File: src/rtl/alarm_bank.sv
`default_nettype none
// ============================================================================
// Module   : alarm_bank
// Brief    : Multi-channel alarm controller with per-channel ring/snooze
//            state, minute-boundary matching and a flashing LED bank.
// Revision : 1.0
// ============================================================================
module alarm_bank #(
    parameter int NUM_ALARMS  = 4,
    parameter int LED_WIDTH   = 16,
    parameter int SNOOZE_MINS = 5,
    parameter int RING_MINS   = 10,
    parameter int FLASH_DIV   = 50_000_000
) (
    input  logic                          clk,
    input  logic                          clr,
    input  logic                          minute_tick,
    input  logic [4:0]                    cur_hours,
    input  logic [5:0]                    cur_mins,
    input  logic                          wr_en,
    input  logic [$clog2(NUM_ALARMS)-1:0] wr_sel,
    input  logic [4:0]                    wr_hours,
    input  logic [5:0]                    wr_mins,
    input  logic                          wr_arm,
    input  logic                          snooze,
    input  logic                          dismiss,
    output logic [NUM_ALARMS-1:0]         ringing,
    output logic [$clog2(NUM_ALARMS)-1:0] active_sel,
    output logic [LED_WIDTH-1:0]          led
);

    localparam int c_SEL_W  = $clog2(NUM_ALARMS);
    localparam int c_FCNT_W = (FLASH_DIV > 1) ? $clog2(FLASH_DIV) : 1;

    localparam logic [1:0] c_IDLE    = 2'd0;
    localparam logic [1:0] c_ARMED   = 2'd1;
    localparam logic [1:0] c_RINGING = 2'd2;
    localparam logic [1:0] c_SNOOZED = 2'd3;

    localparam logic [5:0]          c_SNOOZE_CNT = 6'(SNOOZE_MINS);
    localparam logic [5:0]          c_RING_CNT   = 6'(RING_MINS);
    localparam logic [c_FCNT_W-1:0] c_FLASH_LAST = c_FCNT_W'(FLASH_DIV - 1);

    logic                  w_wr_valid;
    logic [NUM_ALARMS-1:0] w_ring_nx;
    logic [c_SEL_W-1:0]    w_sel_nx;
    logic [c_FCNT_W-1:0]   r_fcnt;
    logic [c_FCNT_W-1:0]   w_fcnt_nx;
    logic                  r_phase;
    logic                  w_phase_nx;
    logic [NUM_ALARMS-1:0] r_ringing;
    logic [c_SEL_W-1:0]    r_active_sel;
    logic [LED_WIDTH-1:0]  r_led;

    // An out-of-range time makes the write a no-op, so lower events still act.
    assign w_wr_valid = (wr_hours <= 5'd23) && (wr_mins <= 6'd59);

    for (genvar gi = 0; gi < NUM_ALARMS; gi++) begin : g_ch
        logic [1:0] r_state;
        logic [1:0] w_state_nx;
        logic [4:0] r_hours;
        logic [4:0] w_hours_nx;
        logic [5:0] r_mins;
        logic [5:0] w_mins_nx;
        logic [5:0] r_mcnt;
        logic [5:0] w_mcnt_nx;
        logic       w_wr_hit;

        assign w_wr_hit = wr_en && (wr_sel == c_SEL_W'(gi)) && w_wr_valid;

        always_comb begin
            w_state_nx = r_state;
            w_hours_nx = r_hours;
            w_mins_nx  = r_mins;
            w_mcnt_nx  = r_mcnt;
            if (w_wr_hit) begin
                if (wr_arm) begin
                    w_state_nx = c_ARMED;
                    w_hours_nx = wr_hours;
                    w_mins_nx  = wr_mins;
                    w_mcnt_nx  = 6'd0;
                end else begin
                    w_state_nx = c_IDLE;
                end
            end else if (dismiss && (r_state == c_RINGING || r_state == c_SNOOZED)) begin
                w_state_nx = c_ARMED;
            end else if (snooze && r_state == c_RINGING) begin
                w_state_nx = c_SNOOZED;
                w_mcnt_nx  = c_SNOOZE_CNT;
            end else if (minute_tick) begin
                case (r_state)
                    c_ARMED: begin
                        if (cur_hours == r_hours && cur_mins == r_mins) begin
                            w_state_nx = c_RINGING;
                            w_mcnt_nx  = 6'd0;
                        end
                    end
                    c_RINGING: begin
                        w_mcnt_nx = r_mcnt + 6'd1;
                        if (r_mcnt + 6'd1 == c_RING_CNT) begin
                            w_state_nx = c_ARMED;
                        end
                    end
                    c_SNOOZED: begin
                        w_mcnt_nx = r_mcnt - 6'd1;
                        if (r_mcnt - 6'd1 == 6'd0) begin
                            w_state_nx = c_RINGING;
                        end
                    end
                    default: ;
                endcase
            end
        end

        always_ff @(posedge clk) begin
            if (clr) begin
                r_state <= c_IDLE;
                r_hours <= 5'd0;
                r_mins  <= 6'd0;
                r_mcnt  <= 6'd0;
            end else begin
                r_state <= w_state_nx;
                r_hours <= w_hours_nx;
                r_mins  <= w_mins_nx;
                r_mcnt  <= w_mcnt_nx;
            end
        end

        assign w_ring_nx[gi] = (w_state_nx == c_RINGING);
    end

    always_comb begin
        w_sel_nx = '0;
        for (int k = NUM_ALARMS - 1; k >= 0; k--) begin
            if (w_ring_nx[k]) begin
                w_sel_nx = c_SEL_W'(k);
            end
        end
    end

    assign w_fcnt_nx  = (r_fcnt == c_FLASH_LAST) ? '0 : r_fcnt + 1'b1;
    assign w_phase_nx = (r_fcnt == c_FLASH_LAST) ? ~r_phase : r_phase;

    // Outputs are registered from next-state values so they line up with the channel state.
    always_ff @(posedge clk) begin
        if (clr) begin
            r_fcnt       <= '0;
            r_phase      <= 1'b0;
            r_ringing    <= '0;
            r_active_sel <= '0;
            r_led        <= '0;
        end else begin
            r_fcnt       <= w_fcnt_nx;
            r_phase      <= w_phase_nx;
            r_ringing    <= w_ring_nx;
            r_active_sel <= w_sel_nx;
            r_led        <= {LED_WIDTH{w_phase_nx & (|w_ring_nx)}};
        end
    end

    assign ringing    = r_ringing;
    assign active_sel = r_active_sel;
    assign led        = r_led;

endmodule
`default_nettype wire

File: config.mk
export PLATFORM = ihp-sg13g2
export DESIGN_NAME = alarm_bank
export DESIGN_NICKNAME = d
export VERILOG_FILES = /design/src/rtl/alarm_bank.sv
export SDC_FILE = /design/constraint.sdc
export NUM_CORES = 1
export LEC_CHECK = 0
export BUFFER_PORTS_ARGS = -buffer_cell sg13g2_buf_2
export CORE_MARGIN = 20
export CORE_UTILIZATION = 38
export CTS_CLUSTER_SIZE = 8
export DETAILED_ROUTE_END_ITERATION = 16
export GPL_ROUTABILITY_DRIVEN = 0
export GPL_TIMING_DRIVEN = 1
export PLACE_DENSITY = 0.59
export SLEW_MARGIN = 20
export SYNTH_ARGS = -nofsm -noshare
export SYNTH_HDL_FRONTEND = slang
export SYNTH_SLANG_ARGS = --single-unit
File: constraint.sdc
create_clock -name clk -period 1.72 [get_ports clk]
set_input_delay 0.258 -clock clk [delete_from_list [all_inputs] [get_ports clk]]
set_output_delay 0.258 -clock clk [all_outputs]
set_load 0.02 [all_outputs]
Word-level counts from Yosys, hierarchy flattened:

Index checks and enable logic that the tools add are counted.

* bits in writable memories: 0
* memories: 0
* bits in read-only memories: 0
* logic and storage cells: 191
* output and inout bits: 22
* bits in latches: 0
* flip-flop bits (word level): 110

* multipliers: 0
* add/subtract/negate cells: 9
* div/mod/pow operators: 0
* equality and inequality tests: 44
* bitwise logic cells: 2
* shift-type cells: 0
* mux-type cells: 62
* reduce and logical (&&, ||, !) cells: 50
* magnitude comparators: 2

Operators by type and width (count)
* 6-bit 2-to-1 mux: 21
* 6-bit case mux with 3 select lines: 4
* 2-bit 2-to-1 mux: 30
* 2-bit equality test, second input constant: 14
* 26-bit by 1-bit adder with 26-bit output, second input constant: 1
* 26-bit equality test, second input constant: 1
* 6-bit by 1-bit adder with 6-bit output, second input constant: 4
* 6-bit by 4-bit equality test with 1-bit output, second input constant: 4
* 6-bit equality test: 4
* 6-bit logical NOT: 4
* 2-bit case mux with 3 select lines: 4
* 6-bit by 1-bit subtractor with 6-bit output, second input constant: 4
* 1-bit logical AND: 21
* 5-bit equality test: 4
* 5-bit AND reduction: 4
* 5-bit nonzero test: 4
* 2-bit != test, second input constant: 8
* 4-bit != test, second input constant: 4
* 3-bit nonzero test: 4
* 2-bit by 1-bit equality test with 1-bit output, second input constant: 5
* 2-bit AND reduction: 4
* 6-bit less-or-equal comparator, second input constant: 1
* 5-bit less-or-equal comparator, second input constant: 1
* 1-bit logical OR: 4
* other kinds (7): 10

Logic depth before layout (Yosys ltp):

* depth after elaboration: 12
* depth in mapped cells: 10
* gate-level depth less buffers: 7

Worst setup path before layout:

No wires, ideal clock.

* path type: register to register
* from: register r_fcnt[1]
* to: register r_fcnt[22]
* data required time: 1.596 ns
* stages on the path, launching flop included: 11
* setup slack: 0.198 ns
* buffers on the path: 3
* data arrival time: 1.399 ns
* path through: dfrbpq_1 and4_1 buf_4 and4_1 buf_8 and4_1 buf_8 nand4_1 nor3_2 xnor2_1 nor2_1

* cells in the longest elaborated chain, start to end: 2
* elaborated cells on any way between the ends: 3
* those cells by class: add/sub: 1; eq/ne: 1; reduce/logical: 1

RTL lines
* from (decl): RTL line 47 `logic [c_FCNT_W-1:0] r_fcnt;`
* from (signal assigned): RTL line 153 `r_fcnt <= w_fcnt_nx;`
* parallel branches: the longest is 2 deep, another holds 26-bit by 1-bit adder with 26-bit output

Parallel ways; which one is timed is not known.
A chain may end at the register's enable or synchronous reset.

Worst setup path in the final report:

* from: register r_fcnt[0]
* to: register r_fcnt[22]

Same word-level chain as after synthesis.

==> impl_metrics.csv <==
group,metric,value,unit
hold_path,hold_depth,3,
cts,cts_max_level,4,
worst_setup_path,cp_common_cell,"and4_1",
status,status,"complete, but fails checks",
worst_setup_path,critPathRequiredTime,1.90,ns
grt,grt_max_degree,17,
status,violations,"max-fanout violations",
synthesis,postSynthAreaPerCell,14.7,sq um
worst_setup_path,ff2ff_path_depth,7,
routing,drc,0,
cts,cts_hold_buf,0,
routing,num_vias,5510,
synthesis,netlist_instances,806,
timing,rsz0062_at_grt,"no",
timing,post-route-period-util,88.7,%
timing,fin_skew,0.00537,ns
synthesis,synth_xor_area_share,8.93,%
worst_setup_path,r2r-start,"r_fcnt[0]",
grt,antenna_found_initial,0,
timing,hold_ws,0.156,ns
synthesis,synth_compound_area_share,12.4,%
finish,fin_nets,1011,
floorplanning,fp.dieH,217,microns
timing,relSlewSlack,87.4,%
floorplanning,num_tap_cells,0,
synthesis,syn_area,11900,sq um
finish,instances_no_fill,980,
finish,n_antenna_cell,0,
floorplanning,coreArea,30600,sq um
cts,numClockSinks,110,
power_and_ir_drop,leakage,1100,nW
cts,max-clock-path-buffers,2,
power_and_ir_drop,ir_worst_vdd,11.0,mV
grt,grt_pass1_vias,5809,
timing,fin_tns_setup,0,ns
routing,routed_wl,22.3,mm
cts,cts-root-buf,"buf_8",
timing,setup-violations-final,0,
routing,routedWlPerCell,22.8,microns
finish,mostFrequentLayoutCell,"nand2_1",
synthesis,synth-simple-area-share,26.7,%
floorplanning,die_area,47000,sq um
worst_setup_path,critPathKind,"reg -> reg",
worst_setup_path,arrival,1.70,ns
worst_setup_path,r2r_slack,0.19,ns
worst_setup_path,crit_slowest_cell,"and4_1",
timing,max_freq,0.655,GHz
synthesis,synthMuxAreaShare,0.764,%
worst_setup_path,path_cells,"and4_1, and4_1, and4_1, nand4_1, nor3_2, xnor2_1, nor2_1",
worst_setup_path,endpoint_kind,"flip-flop",
routing,antenna_left,0,
finish,design_area,13800,sq um
power_and_ir_drop,p_per_area,430,nW/um^2
routing,via_per_inst,5.62,
timing,slew_violations,0,
synthesis,yosysSeqAreaShare,45.4,%
floorplanning,start_util,38.8,%
floorplanning,rows,46,
grt,grt_usage,6.52,%
worst_setup_path,r2r-end,"r_fcnt[22]",
floorplanning,dieWidth,217,microns
timing,layout_min_cycle_time,1.53,ns
routing,dr.first_iter.drc_count,210,
cts,cts_tree,"done",
synthesis,netlist-cell-type-count,32,
placement,placed_cells,958,
floorplanning,pin_count,53,
routing,first_pass_iters,4,
synthesis,synth-seq-cells,110,
finish,fill_cells,1920,
worst_setup_path,max_stage_delay,0.24,ns
job,max-cap-violations,0,
cts,clk_latency,0.30,ns
grt,overflow,0,
hold_path,hold_end,"g_ch[2].r_mins[4]",
timing,worst_slew_pin_slew,0.316,ns
synthesis,synth_comb_area_leader,"simple AND/OR/NAND/NOR gates",
timing,hold_viol,0,
placement,numPortBuffers,52,
worst_setup_path,crit_fanout,5,
cts,post_cts_resized,0,
cts,clkSlewWorstSetupHoldPaths,0.03,ns
timing,drv_fanout,1,
synthesis,yosys_warnings,1,
cts,cts_made_buffers,17,
placement,hpwlAfterDp,17.5,mm
grt,grt_pass1_wl,36.1,mm
finish,syn_to_final_growth,16.4,%
placement,placed_cell_area,13000,sq um
finish,final_cell_mix,"nand2_1, dfrbpq_1, tiehi",
hold_path,hp-start,"wr_mins[4]",
worst_setup_path,start_kind,"flip-flop",
finish,drive_above_1_share,7.86,%
worst_setup_path,startpoint,"r_fcnt[0]",
hold_path,hp-class,"in -> reg",
## worst max path at each step
stage,endpoint,slack (ns),depth (start not counted)
2_1_floorplan,r_fcnt[22],0.20,10
3_3_place_gp,active_sel[0],0.07,8
3_5_place_dp,active_sel[0],0.07,8
4_1_cts,r_fcnt[2],0.08,7
5_1_grt,r_fcnt[23],0.04,7
6_report,r_fcnt[22],0.19,7
## worst max-delay path, delay by kind of cell (launching register included)
family	cells	cell delay (ns)
AND/OR/NAND/NOR	6	1.07
XOR/XNOR	1	0.11
flip-flops	1	0.22
## per-layer routing
metal / GRT usage (%) / wire length, microns
Metal2: 15.6 / 11400
Metal3: 10.9 / 10300
Metal4: 0 / 497
Metal5: 0 / 55
## synthesized netlist by cell type (all sizes together)
library cell  count  share of area (%)
nand2b           26                2.0
inv              24                1.1
or2              10               0.76
or4               3               0.37
nand2           120                7.3
xnor2            36                4.4
nor3             24                1.9
and4              6               0.73
mux2              5               0.76
nor2b            23                1.8
and2             14                1.1
buf              70                4.7
a22oi             3               0.27
a21oi            87                6.6
and3              7               0.75
or3               2               0.21
dfrbpq          110                 45
tiehi             1              0.061
a21o              5               0.53
o21ai            58                4.4
nor4             14                1.3
nand3b            5               0.53
nor2             62                3.8
nand4            24                2.2
nand3            26                2.0
a221oi            4               0.49
xor2             37                4.5
## metrics by stage
step / power, mW / setup slack, ns / utilization, %
finish: 5.95 / 0.194 / 45.1
global route: 6.14 / 0.0410 / 45.1
CTS: 6.01 / 0.0843 / 45.0
detailed placement: 3.84 / 0.0738 / 42.5
global placement: 3.84 / 0.0718 / 42.5
floorplan: 3.73 / 0.198 / -
## cell families after synthesis
kind of cell,after synthesis
AO/OA/AOI/OAI,157
XOR/XNOR,73
buffers and inverters,94
flip-flops,110
multiplexers,5
other,1
AND/OR/NAND/NOR,366
## area by class of cell
cell class | instances | area, sq um | share of cell area, %
clock buffers | 17 | 749 | 5.42
clock inverters | 2 | 10.9 | 0.0788
inverters | 24 | 131 | 0.946
multi-input cells | 601 | 5790 | 41.9
flip-flops and latches | 110 | 5390 | 39.0
tie cells | 110 | 798 | 5.78
repair buffers | 116 | 947 | 6.85
## power breakdown
group	switching, mW	internal, mW
clock	0.739	1.40
combinational	0.189	0.109
sequential	0.0147	3.50
total	0.943	5.00
## flip-flops by register name (all words and copies together) (netlist names)
signal / count
led: 1
g_ch.r_state: 8
r_phase: 1
r_fcnt: 26
active_sel: 2
g_ch.r_mcnt: 24
g_ch.r_mins: 24
ringing: 4
g_ch.r_hours: 20
## timing repair
| item | in CTS | in global routing |
|---|---|---|
| endpoints found under the setup margin | 0 | 9 |
| setup buffers | 0 | 3 |
| endpoints found under the hold margin | 0 | 0 |
(Power assumes the default switching activity.)
